--- src/rtl/counter_sequencer.sv ---
// Controller for a 16-bit enable counter: issues prescaled enable pulses and clear
// pulses so the counter runs 0..limit, and cross-checks its Q against a shadow count.
module counter_sequencer #(
    parameter int WIDTH = 16,
    parameter int DIV_W = 8
) (
    input  logic             clock,
    input  logic             reset,
    input  logic             start,
    input  logic             stop,
    input  logic             clear,
    input  logic [DIV_W-1:0] div,
    input  logic [WIDTH-1:0] limit,
    input  logic [WIDTH-1:0] cnt_q,
    output logic             cnt_en,
    output logic             cnt_clr,
    output logic             busy,
    output logic             done,
    output logic             fault,
    output logic [1:0]       state
);

    typedef enum logic [1:0] {
        IDLE  = 2'd0,
        RUN   = 2'd1,
        PAUSE = 2'd2,
        DONE  = 2'd3
    } state_t;

    state_t           state_r, state_n;
    logic [DIV_W-1:0] presc_r, presc_n;
    logic [DIV_W-1:0] div_l, div_n;
    logic [WIDTH-1:0] issued_r, issued_n;
    logic [WIDTH-1:0] limit_l, limit_n;
    logic [WIDTH-1:0] expected;
    logic             en_n, clr_n, done_n, fault_n;
    logic             first_cycle, checking, mismatch, at_limit;

    // The counter is still being cleared in the first RUN cycle, so its Q is not yet meaningful.
    assign first_cycle = (state_r == RUN) && cnt_clr;
    assign checking    = (state_r != IDLE) && !first_cycle;
    assign expected    = issued_r - WIDTH'(cnt_en);
    assign mismatch    = checking && (cnt_q != expected);
    assign at_limit    = (issued_r == limit_l);

    always_comb begin
        // NOTE: every signal assigned here gets a default first, so no path can infer a latch.
        state_n  = state_r;
        presc_n  = presc_r;
        div_n    = div_l;
        issued_n = issued_r;
        limit_n  = limit_l;
        en_n     = 1'b0;
        clr_n    = 1'b0;
        done_n   = done;
        fault_n  = fault;

        if (clear) begin
            state_n  = IDLE;
            clr_n    = 1'b1;
            done_n   = 1'b0;
            fault_n  = 1'b0;
            presc_n  = '0;
            issued_n = '0;
        end else if (mismatch) begin
            fault_n = 1'b1;
            state_n = IDLE;
        end else begin
            unique case (state_r)
                RUN: begin
                    if (stop) begin
                        state_n = PAUSE;
                    end else if (!first_cycle && at_limit && (cnt_q == limit_l)) begin
                        state_n = DONE;
                        done_n  = 1'b1;
                    end else if (issued_r < limit_l) begin
                        if (presc_r == div_l) begin
                            en_n     = 1'b1;
                            issued_n = issued_r + WIDTH'(1);
                            presc_n  = '0;
                        end else begin
                            presc_n = presc_r + DIV_W'(1);
                        end
                    end
                end
                PAUSE: begin
                    if (!stop && start) begin
                        state_n = RUN;
                    end
                end
                default: begin
                    // IDLE and DONE: a fresh start clears the counter and relatches settings.
                    if (!stop && start) begin
                        state_n  = RUN;
                        div_n    = div;
                        limit_n  = limit;
                        clr_n    = 1'b1;
                        done_n   = 1'b0;
                        fault_n  = 1'b0;
                        presc_n  = '0;
                        issued_n = '0;
                    end
                end
            endcase
        end
    end

    always_ff @(posedge clock) begin
        // NOTE: state registers use non-blocking assignments so every flop samples pre-edge values.
        if (reset) begin
            state_r  <= IDLE;
            presc_r  <= '0;
            div_l    <= '0;
            issued_r <= '0;
            limit_l  <= '0;
            cnt_en   <= 1'b0;
            cnt_clr  <= 1'b0;
            done     <= 1'b0;
            fault    <= 1'b0;
        end else begin
            state_r  <= state_n;
            presc_r  <= presc_n;
            div_l    <= div_n;
            issued_r <= issued_n;
            limit_l  <= limit_n;
            cnt_en   <= en_n;
            cnt_clr  <= clr_n;
            done     <= done_n;
            fault    <= fault_n;
        end
    end

    assign state = state_r;
    assign busy  = (state_r == RUN) || (state_r == PAUSE);

endmodule

--- config.mk ---
export PLATFORM = ihp-sg13g2
export DESIGN_NAME = counter_sequencer
export DESIGN_NICKNAME = d
export VERILOG_FILES = /design/src/rtl/counter_sequencer.sv
export SDC_FILE = /design/constraint.sdc
export NUM_CORES = 1
export LEC_CHECK = 0
export BUFFER_PORTS_ARGS = -buffer_cell sg13g2_buf_2
export CAP_MARGIN = 30
export CORE_MARGIN = 24
export CORE_UTILIZATION = 40
export CTS_BUF_LIST = sg13g2_buf_8 sg13g2_buf_16
export CTS_CLUSTER_SIZE = 4
export DETAILED_ROUTE_END_ITERATION = 8
export GPL_TIMING_DRIVEN = 0
export MAX_ROUTING_LAYER = Metal4
export PLACE_DENSITY = 0.63
export SLEW_MARGIN = 0
export SYNTH_ARGS = -nofsm -noshare
export SYNTH_HDL_FRONTEND = slang
export SYNTH_SLANG_ARGS = --single-unit
--- constraint.sdc ---
create_clock -name clock -period 1.95 [get_ports clock]
set_input_delay 0.4875 -clock clock [delete_from_list [all_inputs] [get_ports clock]]
set_output_delay 0.4875 -clock clock [all_outputs]
set_load 0.02 [all_outputs]
--- ihp-sg13g2_excerpts/config.mk ---
# From ihp-sg13g2/config.mk (excerpt)
# A value set with ?= is a default, which the design's own settings replace.
export DONT_USE_CELLS += \
sg13g2_lgcp_1 \
sg13g2_sighold \
sg13g2_slgcp_1 \
sg13g2_dfrbp_2
export MIN_ROUTING_LAYER    ?= Metal2
export MAX_ROUTING_LAYER    ?= Metal5
--- ihp-sg13g2_excerpts/tech.lef ---
# From ihp-sg13g2/lef/sg13g2_tech.lef (excerpt)
LAYER Metal1
  TYPE ROUTING ;
  DIRECTION HORIZONTAL ;
  PITCH 0.42 ;
  WIDTH 0.16 ;
END Metal1
LAYER Metal2
  TYPE ROUTING ;
  DIRECTION VERTICAL ;
  PITCH 0.48 ;
  WIDTH 0.20 ;
END Metal2
LAYER Metal3
  TYPE ROUTING ;
  DIRECTION HORIZONTAL ;
  PITCH 0.42 ;
  WIDTH 0.20 ;
END Metal3
LAYER Metal4
  TYPE ROUTING ;
  DIRECTION VERTICAL ;
  PITCH 0.48 ;
  WIDTH 0.20 ;
END Metal4
LAYER Metal5
  TYPE ROUTING ;
  DIRECTION HORIZONTAL ;
  PITCH 0.42 ;
  WIDTH 0.20 ;
END Metal5
# From ihp-sg13g2/lef/sg13g2_stdcell.lef (excerpt)
SITE CoreSite
  CLASS CORE ;
  SIZE 0.48 BY 3.78 ;
END CoreSite
--- ihp-sg13g2_excerpts/setRC.tcl ---
# From ihp-sg13g2/setRC.tcl (excerpt)
# kohm/um and pF/um, for estimates until the routed wires are extracted.
set_layer_rc -layer Metal2 -resistance 2.53519E-03 -capacitance 1.69121E-04
set_layer_rc -layer Metal3 -resistance 1.54329E-03 -capacitance 1.82832E-04
set_layer_rc -layer Metal4 -resistance 6.31424E-04 -capacitance 1.66454E-04
set_layer_rc -layer Metal5 -resistance 6.84051E-04 -capacitance 8.57431E-05
set_wire_rc -signal -resistance 2.07259E-03 -capacitance 1.73072E-04
set_wire_rc -clock -resistance 2.48603E-03 -capacitance 1.44812E-04
--- ihp-sg13g2_excerpts/cells.lib ---
/* An excerpt, not the whole library; the values are those that the flow read. It holds, for a
   selection of cell families, the type with the most instances after synthesis of the first run.
   Some cells of the worst setup path after synthesis of the first run are included. Some of that
   path's arcs have their delay table, with only the index points near the path's slews and loads.
   Where several tables fit an arc's edges, the slowest sets its delay; tables that set no delay on
   this path are left out. Further tables are examples, with their first few index points only.
   Everything else is left out. */
/* ihp-sg13g2/lib/sg13g2_stdcell_typ_1p20V_25C.lib */
library (sg13g2_stdcell_typ_1p20V_25C) {
  delay_model : table_lookup;
  capacitive_load_unit (1,pf);
  leakage_power_unit : "1pW";
  time_unit : "1ns";
  voltage_unit : "1V";
  nom_temperature : 25;
  nom_voltage : 1.2;
  operating_conditions (sg13g2_stdcell_typ_1p20V_25C) {
    process : 1;
    temperature : 25;
    voltage : 1.2;
  }
  power_lut_template (POWER_7x7ds1) {
    variable_1 : input_transition_time;
    variable_2 : total_output_net_capacitance;
  }
  lu_table_template (TIMING_DELAY_7x7ds1) {
    variable_1 : input_net_transition;
    variable_2 : total_output_net_capacitance;
  }
  power_lut_template (passive_POWER_7x1ds1) {
    variable_1 : input_transition_time;
  }
  cell (sg13g2_a21oi_1) {
    area : 9.072;
    cell_leakage_power : 114.477;
    pin (Y) {
      direction : "output";
      function : "!((A1*A2)+B1)";
      internal_power () {
        related_pin : "B1";
        rise_power (POWER_7x7ds1) {
          index_1 ("0.0186, 0.0966, 0.174");
          index_2 ("0.001, 0.0234");
          values ( \
            "0.00220478, 0.00264468", \
            "0.00214634, 0.00240001", \
            "0.00229774, 0.00232475" \
          );
        }
      }
    }
    pin (A1) {
      direction : "input";
      capacitance : 0.00301392;
    }
    pin (A2) {
      direction : "input";
      capacitance : 0.00304949;
    }
    pin (B1) {
      direction : "input";
      capacitance : 0.00287829;
    }
  }
  cell (sg13g2_a21oi_2) {
    area : 14.5152;
    pin (Y) {
      direction : "output";
      function : "!((A1*A2)+B1)";
      timing () {
        related_pin : "B1";
        timing_sense : negative_unate;
        timing_type : combinational;
        when : "(A1 * !A2)";
        cell_fall (TIMING_DELAY_7x7ds1) {
          index_1 ("0.0966, 0.174");
          index_2 ("0.001, 0.0468");
          values ( \
            "0.0394624, 0.119988", \
            "0.0497939, 0.154382" \
          );
        }
      }
    }
    pin (A1) {
      direction : "input";
      capacitance : 0.00581304;
    }
    pin (A2) {
      direction : "input";
      capacitance : 0.00608028;
    }
    pin (B1) {
      direction : "input";
      capacitance : 0.00564011;
    }
  }
  cell (sg13g2_dfrbpq_1) {
    area : 48.9888;
    cell_leakage_power : 510.516;
    pin (Q) {
      direction : "output";
      function : "IQ";
    }
    pin (CLK) {
      direction : "input";
      capacitance : 0.00276968;
      internal_power () {
        rise_power (passive_POWER_7x1ds1) {
          index_1 ("0.0186, 0.0966");
          values ( \
            "0.0110468, 0.0106605" \
          );
        }
      }
    }
    pin (D) {
      direction : "input";
      capacitance : 0.00141962;
    }
    pin (RESET_B) {
      direction : "input";
      capacitance : 0.00508666;
    }
    ff (IQ,IQN) {
      clear : "RESET_B'";
      clocked_on : "CLK";
      next_state : "D";
    }
  }
  cell (sg13g2_nand2_1) {
    area : 7.2576;
    cell_leakage_power : 81.2456;
    pin (Y) {
      direction : "output";
      function : "!(A*B)";
    }
    pin (A) {
      direction : "input";
      capacitance : 0.00288593;
    }
    pin (B) {
      direction : "input";
      capacitance : 0.00297812;
    }
  }
  cell (sg13g2_nand4_1) {
    area : 10.8864;
    pin (Y) {
      direction : "output";
      function : "!(A*B*C*D)";
      timing () {
        related_pin : "A";
        timing_sense : negative_unate;
        timing_type : combinational;
        cell_fall (TIMING_DELAY_7x7ds1) {
          index_1 ("0.0186, 0.0966");
          index_2 ("0.001, 0.0234");
          values ( \
            "0.0571422, 0.23621", \
            "0.0832838, 0.269501" \
          );
        }
      }
    }
    pin (A) {
      direction : "input";
      capacitance : 0.00287103;
    }
    pin (B) {
      direction : "input";
      capacitance : 0.00301034;
    }
    pin (C) {
      direction : "input";
      capacitance : 0.00302907;
    }
    pin (D) {
      direction : "input";
      capacitance : 0.00299934;
    }
  }
  cell (sg13g2_nor4_2) {
    area : 21.7728;
    pin (Y) {
      direction : "output";
      function : "!(A+B+C+D)";
      timing () {
        related_pin : "B";
        timing_sense : negative_unate;
        timing_type : combinational;
        cell_rise (TIMING_DELAY_7x7ds1) {
          index_1 ("0.0186, 0.0966");
          index_2 ("0.001, 0.0468");
          values ( \
            "0.106402, 0.381209", \
            "0.131772, 0.407908" \
          );
        }
      }
    }
    pin (A) {
      direction : "input";
      capacitance : 0.00575888;
    }
    pin (B) {
      direction : "input";
      capacitance : 0.00571716;
    }
    pin (C) {
      direction : "input";
      capacitance : 0.00567206;
    }
    pin (D) {
      direction : "input";
      capacitance : 0.00553397;
    }
  }
  cell (sg13g2_or3_2) {
    area : 14.5152;
    pin (X) {
      direction : "output";
      function : "(A+B+C)";
      timing () {
        related_pin : "C";
        timing_sense : positive_unate;
        timing_type : combinational;
        cell_fall (TIMING_DELAY_7x7ds1) {
          index_1 ("0.0966, 0.174, 0.3294");
          index_2 ("0.001, 0.0468");
          values ( \
            "0.176926, 0.267841", \
            "0.204113, 0.29589", \
            "0.248011, 0.342316" \
          );
        }
      }
    }
    pin (A) {
      direction : "input";
      capacitance : 0.00258569;
    }
    pin (B) {
      direction : "input";
      capacitance : 0.00252154;
    }
    pin (C) {
      direction : "input";
      capacitance : 0.00239671;
    }
  }
  cell (sg13g2_xor2_1) {
    area : 14.5152;
    pin (X) {
      direction : "output";
      function : "(A^B)";
      timing () {
        related_pin : "B";
        timing_sense : positive_unate;
        timing_type : combinational;
        when : "!A";
        cell_rise (TIMING_DELAY_7x7ds1) {
          index_1 ("0.0186, 0.0966");
          index_2 ("0.001, 0.0234");
          values ( \
            "0.0748588, 0.203347", \
            "0.106176, 0.236836" \
          );
        }
      }
    }
    pin (A) {
      direction : "input";
      capacitance : 0.00574527;
    }
    pin (B) {
      direction : "input";
      capacitance : 0.00513561;
    }
  }
}
* Cells and area after synthesis of the first run, for the excerpt's cell types
** Cells by type
- nand2_1 :: count 64, total area 464.5 um2
- a21oi_1 :: count 59, total area 535.2 um2
- dfrbpq_1 :: count 54, total area 2645.4 um2
- xor2_1 :: count 26, total area 377.4 um2
- nand4_1 :: count 16, total area 174.2 um2
- nor4_2 :: count 6, total area 130.6 um2
- a21oi_2 :: count 2, total area 29.0 um2
- or3_2 :: count 1, total area 14.5 um2
- other types (32) :: count 303, total area 3276.8 um2
- total :: count 531, total area 7647.7 um2

* Cell delays on the worst setup path before layout of the first run
No wires, ideal clock.
** Launch
- Path type :: input to register
- Arrival at the input port :: 0.4875 ns
** Arc by arc
- xor2_1 :: timing arc B to X, transitions rise to rise, input slew 0.0000 ns, fanout 2, load 0.0081 pF, arc delay 0.1080 ns, arrival at the output 0.5955 ns
- mux2_2 :: timing arc S to X, transitions rise to fall, input slew 0.0969 ns, fanout 1, load 0.0054 pF, arc delay 0.2009 ns, arrival at the output 0.7963 ns
- nor4_2 :: timing arc D to Y, transitions fall to rise, input slew 0.0405 ns, fanout 1, load 0.0058 pF, arc delay 0.0981 ns, arrival at the output 0.8944 ns
- a21oi_2 :: timing arc B1 to Y, transitions rise to fall, input slew 0.1141 ns, fanout 1, load 0.0057 pF, arc delay 0.0507 ns, arrival at the output 0.9451 ns
- nor4_2 :: timing arc B to Y, transitions fall to rise, input slew 0.0454 ns, fanout 2, load 0.0059 pF, arc delay 0.1446 ns, arrival at the output 1.0898 ns
- a21o_2 :: timing arc A2 to X, transitions rise to rise, input slew 0.1194 ns, fanout 1, load 0.0087 pF, arc delay 0.1449 ns, arrival at the output 1.2346 ns
- buf_8 :: timing arc A to X, transitions rise to rise, input slew 0.0376 ns, fanout 8, load 0.0255 pF, arc delay 0.0747 ns, arrival at the output 1.3093 ns
- nand4_1 :: timing arc A to Y, transitions rise to fall, input slew 0.0270 ns, fanout 3, load 0.0105 pF, arc delay 0.1362 ns, arrival at the output 1.4455 ns
- or3_2 :: timing arc C to X, transitions fall to fall, input slew 0.1600 ns, fanout 1, load 0.0030 pF, arc delay 0.2033 ns, arrival at the output 1.6488 ns
- a21oi_1 :: timing arc A1 to Y, transitions fall to rise, input slew 0.0431 ns, fanout 1, load 0.0014 pF, arc delay 0.0574 ns, arrival at the output 1.7062 ns
** End of the path
- Arrival time :: 1.7062 ns
- Data required time :: 1.8271 ns
- Slack :: 0.1209 ns

==> results of run 1 <==
routing by layer:
layer	part of all wire, %	wire [um]	vias up	global-route usage [%]
Metal5	0	0	-	-
Metal1	-	-	2185	-
Metal2	54	9540	1906	17.6
Metal3	42	7400	115	10.3
Metal4	3.9	688	0	0
logic make-up (layout without fill, tap and decap cells):
logic type,Yosys count,count (layout),synth area share [%]
compound gates,136,136,17.4
other cells,1,54,0.0949
xor+xnor,43,43,8.16
mux,6,6,1.49
buf+inv,66,199,10.6
flops,54,54,34.6
simple gates,225,225,27.7
worst max-delay path, stage by stage:
cell and delay, ns:
buf_16 0.05, xor2_1 0.16, mux2_1 0.14, mux2_2 0.11
nand4_1 0.17, nor4_2 0.15, buf_2 0.13, a21oi_2 0.11
buf_8 0.11, nor2_2 0.09, buf_2 0.12, buf_8 0.09
nand2_2 0.06, a21oi_2 0.05
sequential cells by signal (all words and copies together) (netlist names):
register / flops
issued_r: 16
presc_r: 8
limit_l: 16
state: 2
div_l: 8
done: 1
fault: 1
cnt_clr: 1
cnt_en: 1
cell usage after synthesis (6+ instances only):
master	count	area share, %
nor4_1	10	1.4
nand2_1	64	6.1
nor2b_1	15	1.8
nand4_1	16	2.3
nand3b_1	7	1.2
inv_1	22	1.6
xor2_1	26	4.9
buf_2	11	1.3
nor3_1	10	1.2
nor4_2	6	1.7
and2_1	6	0.71
buf_1	11	1.0
buf_8	8	2.5
dfrbpq_1	54	35
a21o_1	16	2.7
o21ai_1	53	6.3
a21oi_1	59	7.0
nor2_1	25	2.4
nand3_1	21	2.5
buf_4	9	1.7
xnor2_1	17	3.2
nand2b_1	19	2.3
what timing repair did:
item	CTS	global route
pin swaps	19	43
endpoints found under the setup margin	50	48
gates resized for setup	66	52
setup buffers	21	31
layout make-up:
type | count | area (um2)
buffer | 37 | 503
clock buffer | 9 | 212
clock inverter | 2 | 10.9
fill | 1088 | 8560
inverter | 23 | 127
multi-input combinational | 410 | 4450
sequential | 54 | 2660
tie | 54 | 392
timing repair buffer | 128 | 1370
cells in the final DEF, fill, tap and decap left out, drive strengths merged, types with 6 or more instances in the layout:
cell | synthesis | routed
a21o | 17 | 17
a21oi | 61 | 61
and2 | 6 | 6
buf | 43 | 174
dfrbpq | 54 | 54
inv | 23 | 25
mux2 | 6 | 6
nand2 | 64 | 64
nand2b | 19 | 19
nand3 | 21 | 21
nand3b | 7 | 7
nand4 | 16 | 16
nor2 | 29 | 29
nor2b | 16 | 16
nor3 | 13 | 13
nor4 | 16 | 16
o21ai | 53 | 53
tiehi | 1 | 54
xnor2 | 17 | 17
xor2 | 26 | 26
report_power, final:
group | switching (uW) | internal, uW
sequential | 12.3 | 1520
combinational | 164 | 142
clock | 287 | 343
total | 463 | 2010
worst paths after layout:
| check | start | endpoint | slack, ns | cells past startpoint |
|---|---|---|---|---|
| hold reg to reg | done | done | 0.29 | 2 |
| hold / removal | done | done | 0.29 | 2 |
| setup / recovery | cnt_q[5] | limit_l[15] | -0.02 | 14 |
| setup reg to reg | cnt_en | limit_l[15] | 0.03 | 15 |
per-stage QoR:
step / instance area [um2] / std cells / power [uW]
2_1_floorplan: 8030 / 584 / 1700
3_3_place_gp: 8480 / 633 / 1780
3_5_place_dp: 8680 / 661 / 1790
4_1_cts: 9340 / 691 / 2450
5_1_grt: 9730 / 717 / 2560
6_report: 9730 / 717 / 2470
==> flow_summary.yaml, run 1 <==
run_status:
  status: "finished, violations left"
  violations: "negative setup slack"
routing:
  wl_per_cell_um: 24.6
  via_per_inst: 5.87
  drt_pre_antenna_iters: 4
  ant_nets: 0
  vias: 4206
  wirelength_mm: 17.6
  drtIter0Drc: 225
  drcViolationCount: 0
worst_setup_path:
  crit_path_end_kind: "register"
  path_class: "in2reg"
  cp-start-kind: "input port"
  crit_fanout: 8
  required_ns: 2.00
  arrival_ns: 2.02
grt:
  grt_pass1_vias: 4108
  grt_max_degree: 9
  grt_overflow: 0
  antenna_found_initial: 0
  grt_use_total_pct: 9.37
  grt_first_pass_wirelength_mm: 26.8
timing:
  setup_viol: 29
  drv_fanout: 0
  min_period_ns: 1.97
  fmax_ghz: 0.507
  whs_ns: 0.294
  post-route-period-util_pct: 101
  worst_slack_ns: -0.0220
  slew_headroom_pct: 87.5
  worstMarginPinSlew_ns: 0.313
  setup_tns_ns: -0.264
  maxSlewViolCount: 0
  rsz0062_at_grt: "true"
  hold_viol_final: 0
  finClkSkew_ns: 0.00587
placement:
  dp_slack_ns: -0.567
  place_congestion: 0.607
  dp_hpwl_mm: 13.5
  port_buffers: 49
clock_tree:
  clk_pin_slew_ns: 0.03
  cts_buffer_depth: 2
  clock_sinks: 54
  h-tree-depth: 3
  cts_tree: "done"
  cts_buffers: 9
  cts_root_buf: "buf_8"
  cts_hold_buffers: 0
  clk_latency_ns: 0.18
min_path:
  hold_class: "reg2reg"
floorplan:
  io_pins: 52
  coreArea_um2: 18300
  die_x_um: 186
  die-area_um2: 34700
  tap_cells: 0
  std_cell_rows: 35
  die_h_um: 186
  initial_core_util_pct: 41.8
finish:
  final_util_pct: 53.2
  diodes: 0
  syn_to_final_growth_pct: 27.2
  final_nets: 762
  final_layout_size_suffix_gt1_share_pct: 26.9
logic_synthesis:
  yosysSeqAreaShare_pct: 34.6
  netlist_instances: 531
  ys_types: 40
  ys.flop_type: "dfrbpq_1"
  avgSynthCellArea_um2: 14.4
  yosysWarningCount: 1
  ys_ff_latch: 54
  syn_area_um2: 7650
pwr:
  power.density_nw_per_um2: 254
  peakVddDrop_uv: 7700
  p_leak_uw: 0.586
run:
  drv_cap: 0
Power figures use the tool's default switching activity.
==> inputs of run 2 (changes only) <==
- SETUP_SLACK_MARGIN: unset -> 0.2
==> run 2 against run 1 <==
Against the previous run:
- non-clock buffer count is 11 lower
- clock skew decreased by 0.0022 ns
- final cell count down 1.5%
- core utilization up 1.7 points
- design area is 3.2% higher
- largest power group unchanged
- register-to-register slack got worse by 0.08 ns
- critical endpoint is now presc_r[6]
- combinational power up 5%
- total power hardly changed
- sequential power barely moved
- the flow still finishes with violations (negative setup slack)
- fmax shrank 2.2%
==> flow_summary.yaml, run 2 (same netlist as run 1, synthesis figures left out) <==
run_status:
  status: "finished, violations left"
  violations: "negative setup slack"
worst_setup_path:
  reg2reg_to: "presc_r[6]"
  path_depth: 13
  r2r_slack_ns: -0.05
  worstPathCellList: "buf_2 -> xor2_1 -> mux2_2 -> nor4_2 -> a21oi_2 -> nor4_2 -> buf_1 -> a21o_2 -> buf_8 -> nand4_1 -> buf_2 -> nor2_2 -> a21o_1"
  path_buf_inv: 4
  cp_top_family: "simple AND/OR/NAND/NOR gates"
  arrival_ns: 2.07
  crit_path_end_kind: "register"
  timing.rr.start: "issued_r[13]"
  cp-start-kind: "input port"
  slowest_stage: "mux2_2"
  crit_fanout: 7
  max_stage_delay_ns: 0.21
  worst-r2r-cell-count: 15
  required_ns: 2.01
  path_class: "in2reg"
routing:
  vias: 4122
  via_per_inst: 5.84
  wl_per_cell_um: 24.4
  drtIter0Drc: 303
  wirelength_mm: 17.2
  drt_pre_antenna_iters: 4
  ant_nets: 0
  drcViolationCount: 0
min_path:
  hold_depth: 2
  hp-start: "done"
  whs_endpoint: "done"
  hold_class: "reg2reg"
timing:
  slew_headroom_pct: 86.7
  min_period_ns: 2.02
  post-route-period-util_pct: 103
  hold_viol_final: 0
  drv_fanout: 0
  worstMarginPinSlew_ns: 0.334
  finClkSkew_ns: 0.00367
  fmax_ghz: 0.496
  maxSlewViolCount: 0
  worst_slack_ns: -0.0664
  rsz0062_at_grt: "true"
  setup_viol: 38
floorplan:
  initial_core_util_pct: 41.8
  std_cell_rows: 35
  tap_cells: 0
  coreArea_um2: 18300
  io_pins: 52
  die-area_um2: 34700
  die_x_um: 186
  die_h_um: 186
finish:
  fillers: 1021
  regArea_um2: 2650
  final_layout_size_suffix_gt1_share_pct: 29.6
  diodes: 0
  syn_to_final_growth_pct: 31.3
  final_nets: 751
  multi_input_area_um2: 4480
  layout_commonest_cell: "buf_2"
  reg_top3: "issued_r x16, limit_l x16"
  final_cell_mix: "67 x buf_2, 54 x tiehi, 53 x o21ai_1"
  fin_cells: 706
placement:
  dp_slack_ns: -0.623
  place_congestion: 0.609
  dp_hpwl_mm: 13.6
  dp.cells: 661
  port_buffers: 49
pwr:
  sw_frac_of_total_pct: 18.3
  p_switching_uw: 452
  p_seq_share_pct: 62.0
  power.density_nw_per_um2: 246
  pwr-share-clk_pct: 25.0
  p_int_uw: 2020
  p_comb_share_pct: 13.0
  peakVddDrop_uv: 4730
  p_leak_uw: 0.587
grt:
  grt_first_pass_wirelength_mm: 26.7
  grt_pass1_vias: 4129
  antenna_found_initial: 0
  grt_overflow: 0
  grt_max_degree: 9
  grt_use_total_pct: 9.26
clock_tree:
  cts_buffer_depth: 2
  clock_sinks: 54
  cts_root_buf: "buf_8"
  h-tree-depth: 3
  cts_buffers: 9
  cts_tree: "done"
  clk_pin_slew_ns: 0.03
  cts_hold_buffers: 0
  clk_latency_ns: 0.18
run:
  drv_cap: 0
-- run 2: timing repair --
| item | CTS | global route |
|---|---|---|
| setup buffers | 23 | 11 |
| setup endpoints to repair | 54 | 54 |
| pin swaps | 44 | 19 |
| gates resized for setup | 93 | 27 |
-- run 2: how the worst max path moves through the flow --
stage	from	slack (ns)	to
after CTS	cnt_q[5]	-0.08	presc_r[3]
after detailed placement	cnt_q[5]	-0.62	limit_l[15]
after floorplan	cnt_q[12]	0.12	presc_r[2]
after global routing	issued_r[13]	-0.21	presc_r[3]
final	cnt_q[12]	-0.07	presc_r[6]
after global placement	cnt_q[5]	-0.20	issued_r[4]
-- run 2: metrics by stage --
step | TNS [ns] | instance area, um2 | power, uW | util, % | hold slack, ns
after floorplan | 0 | 8120 | 1710 | - | 0.293
after global placement | -6.39 | 8570 | 1790 | 46.8 | 0.282
after detailed placement | -18.51 | 8770 | 1800 | 47.9 | 0.282
after CTS | -1.73 | 9780 | 2470 | 53.5 | 0.291
after global routing | -8.36 | 10000 | 2560 | 54.9 | 0.307
final | -1.27 | 10000 | 2470 | 54.9 | 0.285
-- run 2: final cells by class --
cell class / instances / share of cell area, %
Inverter: 23 / 1.26
Multi-Input combinational cell: 410 / 44.6
Timing Repair Buffer: 111 / 13.7
Buffer: 43 / 7.82
Tie cell: 54 / 3.90
Clock inverter: 2 / 0.108
Clock buffer: 9 / 2.11
Sequential cell: 54 / 26.4
-- run 2: metal layers --
layer | wire (um) | vias up | track usage (%)
Metal4 | 714 | 0 | 0.0522
Metal5 | 0 | - | -
Metal1 | - | 2159 | -
Metal2 | 9300 | 1850 | 17.4
Metal3 | 7240 | 113 | 10.1
-- run 2: worst reg2reg max path, stage delays in order, from the launching register on --
cell and delay (ns):
dfrbpq_1 0.17, buf_4 0.08, buf_2 0.13, xnor2_1 0.14, buf_1 0.11, xnor2_1 0.09
nor4_2 0.14, a21oi_2 0.06, nor4_2 0.20, buf_1 0.11, a21o_2 0.11, buf_8 0.08
nand4_1 0.08, buf_2 0.12, nor2_2 0.13, a21o_1 0.14
-- run 2: power by group through the flow --
stage	combinational (uW)	sequential (uW)	clock [uW]
after CTS	301	1530	639
after global placement	239	1550	0
after floorplan	161	1540	0
after global routing	346	1530	681
final	320	1530	618
after detailed placement	252	1550	0
==> inputs of run 3 (changes only) <==
- ABC_AREA: unset -> 1
==> run 3 against run 2 <==
Against the previous run:
- the run still ends with negative setup slack unresolved
- wire length grew 2.1%
- worst setup slack worse by 0.35 ns
- fmax is 15% lower
- largest power group unchanged
- via count increased by 2.4%
- non-clock buffer count decreased by 23
- first-iteration DRC count shrank 20%
- clock power up 4.4%
- register-to-register slack worse by 0.36 ns
- total power is 12% higher
- sequential share of layout area increased by 0.80 points
- clock skew up 0.0021 ns
- design area is 3.2% lower
==> flow_summary.yaml, run 3 <==
finish:
  syn_to_final_growth_pct: 30.0
  final_nets: 827
  reg_top3: "issued_r x16, limit_l x16"
  fillers: 1069
  final_layout_size_suffix_gt1_share_pct: 20.5
  layout_commonest_cell: "nand2_1"
  final_cell_mix: "102 x nand2_1, 86 x inv_1, 84 x nor2_1"
  multi_input_area_um2: 4180
  regArea_um2: 2650
  diodes: 0
worst_setup_path:
  arrival_ns: 2.42
  path_class: "reg2reg"
  crit_path_frequent_cell: "nand3_1"
  reg2reg_to: "limit_l[3]"
  crit_path_end_kind: "register"
  worstPathCellList: "buf_8 -> nor2_2 -> nand4_1 -> buf_2 -> nor3_2 -> nand3_1 -> buf_4 -> nor3_2 -> buf_1 -> xnor2_1 -> xnor2_1 -> nand3_1 -> nor2b_1 -> nand3_1 -> nand2_2 -> nand3_1 -> buf_8 -> buf_16 -> buf_16 -> nand2_2 -> nor2b_2"
  cp-start-kind: "register"
  path_depth: 21
  path_buf_inv: 7
  cp_top_family: "simple AND/OR/NAND/NOR gates"
  r2r_slack_ns: -0.41
  crit_fanout: 8
  max_stage_delay_ns: 0.18
  startpoint: "issued_r[0]"
  worst-r2r-cell-count: 21
  worstSetupEndpoint: "limit_l[3]"
  timing.rr.start: "issued_r[0]"
  slowest_stage: "dfrbpq_1"
  required_ns: 2.01
run:
  drv_cap: 0
logic_synthesis:
  ys.flop_type: "dfrbpq_1"
  ys_ff_latch: 54
  ys_types: 29
  yosysSeqAreaShare_pct: 35.4
  yosys.cell_count.top_type: "nand2_1"
  ys_top_cells_by_count: "121 x nand2_1, 103 x nor2_1, 85 x inv_1"
  netlist_instances: 619
  synth_top_area_share_pct: 35.4
  yosysWarningCount: 1
  avgSynthCellArea_um2: 12.1
  syn_area_um2: 7480
  synth_area_leaders: "dfrbpq_1 35%, nand2_1 12%, nor2_1 10%, inv_1 6.2%, nand4_1 5.8%"
  yosys.area.top_type: "dfrbpq_1"
floorplan:
  tap_cells: 0
  initial_core_util_pct: 41.5
  die_h_um: 185
  io_pins: 52
  die-area_um2: 34100
  std_cell_rows: 35
  coreArea_um2: 18000
  die_x_um: 185
grt:
  antenna_found_initial: 0
  grt_pass1_vias: 4317
  grt_max_degree: 9
  grt_use_total_pct: 9.87
  grt_overflow: 0
  grt_first_pass_wirelength_mm: 27.6
pwr:
  total_power_uw: 2760
  p_int_uw: 2170
  pwr-share-clk_pct: 23.3
  p_seq_share_pct: 57.4
  p_switching_uw: 596
  p_leak_uw: 0.570
  sw_frac_of_total_pct: 21.6
  p_comb_share_pct: 19.3
  peakVddDrop_uv: 6660
  power.density_nw_per_um2: 284
timing:
  rsz0062_at_grt: "true"
  fmax_ghz: 0.423
  setup_tns_ns: -19.55
  finClkSkew_ns: 0.00579
  hold_viol_final: 0
  min_period_ns: 2.36
  slew_headroom_pct: 83.0
  worst_slack_ns: -0.414
  post-route-period-util_pct: 121
  whs_ns: 0.296
  worstMarginPinSlew_ns: 0.425
  setup_viol: 54
  maxSlewViolCount: 0
  drv_fanout: 0
clock_tree:
  clk_latency_ns: 0.18
  clock_sinks: 54
  cts_buffer_depth: 2
  clk_pin_slew_ns: 0.04
  cts_hold_buffers: 0
  h-tree-depth: 3
  cts_root_buf: "buf_8"
  cts_buffers: 9
  cts_tree: "done"
routing:
  wirelength_mm: 17.6
  wl_per_cell_um: 22.5
  ant_nets: 0
  drcViolationCount: 0
  drt_pre_antenna_iters: 4
  metal3_length_mm: 8.00
  dr_wl_metal4_um: 711
  wl_metal2_mm: 8.89
  vias: 4220
  via_per_inst: 5.40
  drtIter0Drc: 241
min_path:
  hold_class: "reg2reg"
  hp-start: "fault"
placement:
  dp_hpwl_mm: 13.9
  port_buffers: 51
  place_congestion: 0.664
run_status:
  status: "finished, violations left"
  violations: "negative setup slack"
==> run 3: cell types whose count changed in the layout (fill, tap and decap cells not counted), moves of 13 or more <==
cell / change
inv_1: +62
xor2_1: -13
o21ai_1: -31
nand2_1: +64
a21oi_1: -25
a21o_1: -14
nand4_1: +24
a21oi_2: -25
nor3_1: +13
nor2_1: +61
nor2_2: +15
==> run 3: final cells by class <==
cell class                 instances  area share, %
multi-input combinational        446           43.0
clock inverter                     2          0.112
clock buffer                       9           2.18
sequential                        54           27.2
buffer                            32           5.00
timing repair buffer              99           13.6
tie                               54           4.03
inverter                          86           4.89
==> run 3: power groups by stage <==
| stage | clock network (uW) | registers, uW | logic [uW] |
|---|---|---|---|
| after floorplan | 0 | 1600 | 291 |
| after global placement | 0 | 1600 | 401 |
| after detailed placement | 0 | 1600 | 422 |
| after CTS | 658 | 1580 | 502 |
| after global routing | 703 | 1590 | 586 |
| final | 645 | 1590 | 533 |
==> run 3: worst min path at each step <==
stage,end,cells after the start
floorplan,div_l[3],2
global placement,fault,2
detailed placement,done,2
CTS,fault,2
global route,fault,2
finish,fault,2
==> run 3: metrics by stage <==
step | cells | setup WS, ns | cell area, um2 | utilization (%)
global placement | 723 | -0.559 | 8440 | 46.8
global route | 782 | -0.628 | 9720 | 53.9
CTS | 774 | -0.473 | 9490 | 52.6
finish | 782 | -0.414 | 9720 | 53.9
floorplan | 672 | -0.0970 | 7980 | -
detailed placement | 744 | -0.939 | 8590 | 47.6
==> run 3: worst register-to-register path: cells and delay by family (launching register included) <==
family / cells / stage delay [ns]
AND/OR/NAND/NOR: 12 / 1.16
buffers and inverters: 7 / 0.67
XOR/XNOR: 2 / 0.23
flip-flops: 1 / 0.18
==> run 3: logic make-up after synthesis <==
kind of cell	count (synthesis)	share of synthesized area [%]
other	1	0.0971
buffers and inverters	118	11.1
AOI/OAI and AO/OA	43	5.60
xor gates and xnor gates	37	7.18
and+or+nand+nor	366	40.6
DFF	54	35.4
==> run 3: repair_timing <==
item | 4_1_cts | 5_1_grt
pin swaps | 18 | 26
gates resized for setup | 64 | 23
gates cloned | 0 | 0
setup buffers | 19 | 8
endpoints found under the setup margin | 54 | 54
==> run 3: metal layers <==
metal | vias up | GRT usage [%] | part of all wire (%)
Metal2 | 1827 | 17.2 | 51
Metal3 | 116 | 11.6 | 45
Metal4 | 0 | 0.252 | 4.0
Metal1 | 2277 | - | -
Metal5 | - | - | 0
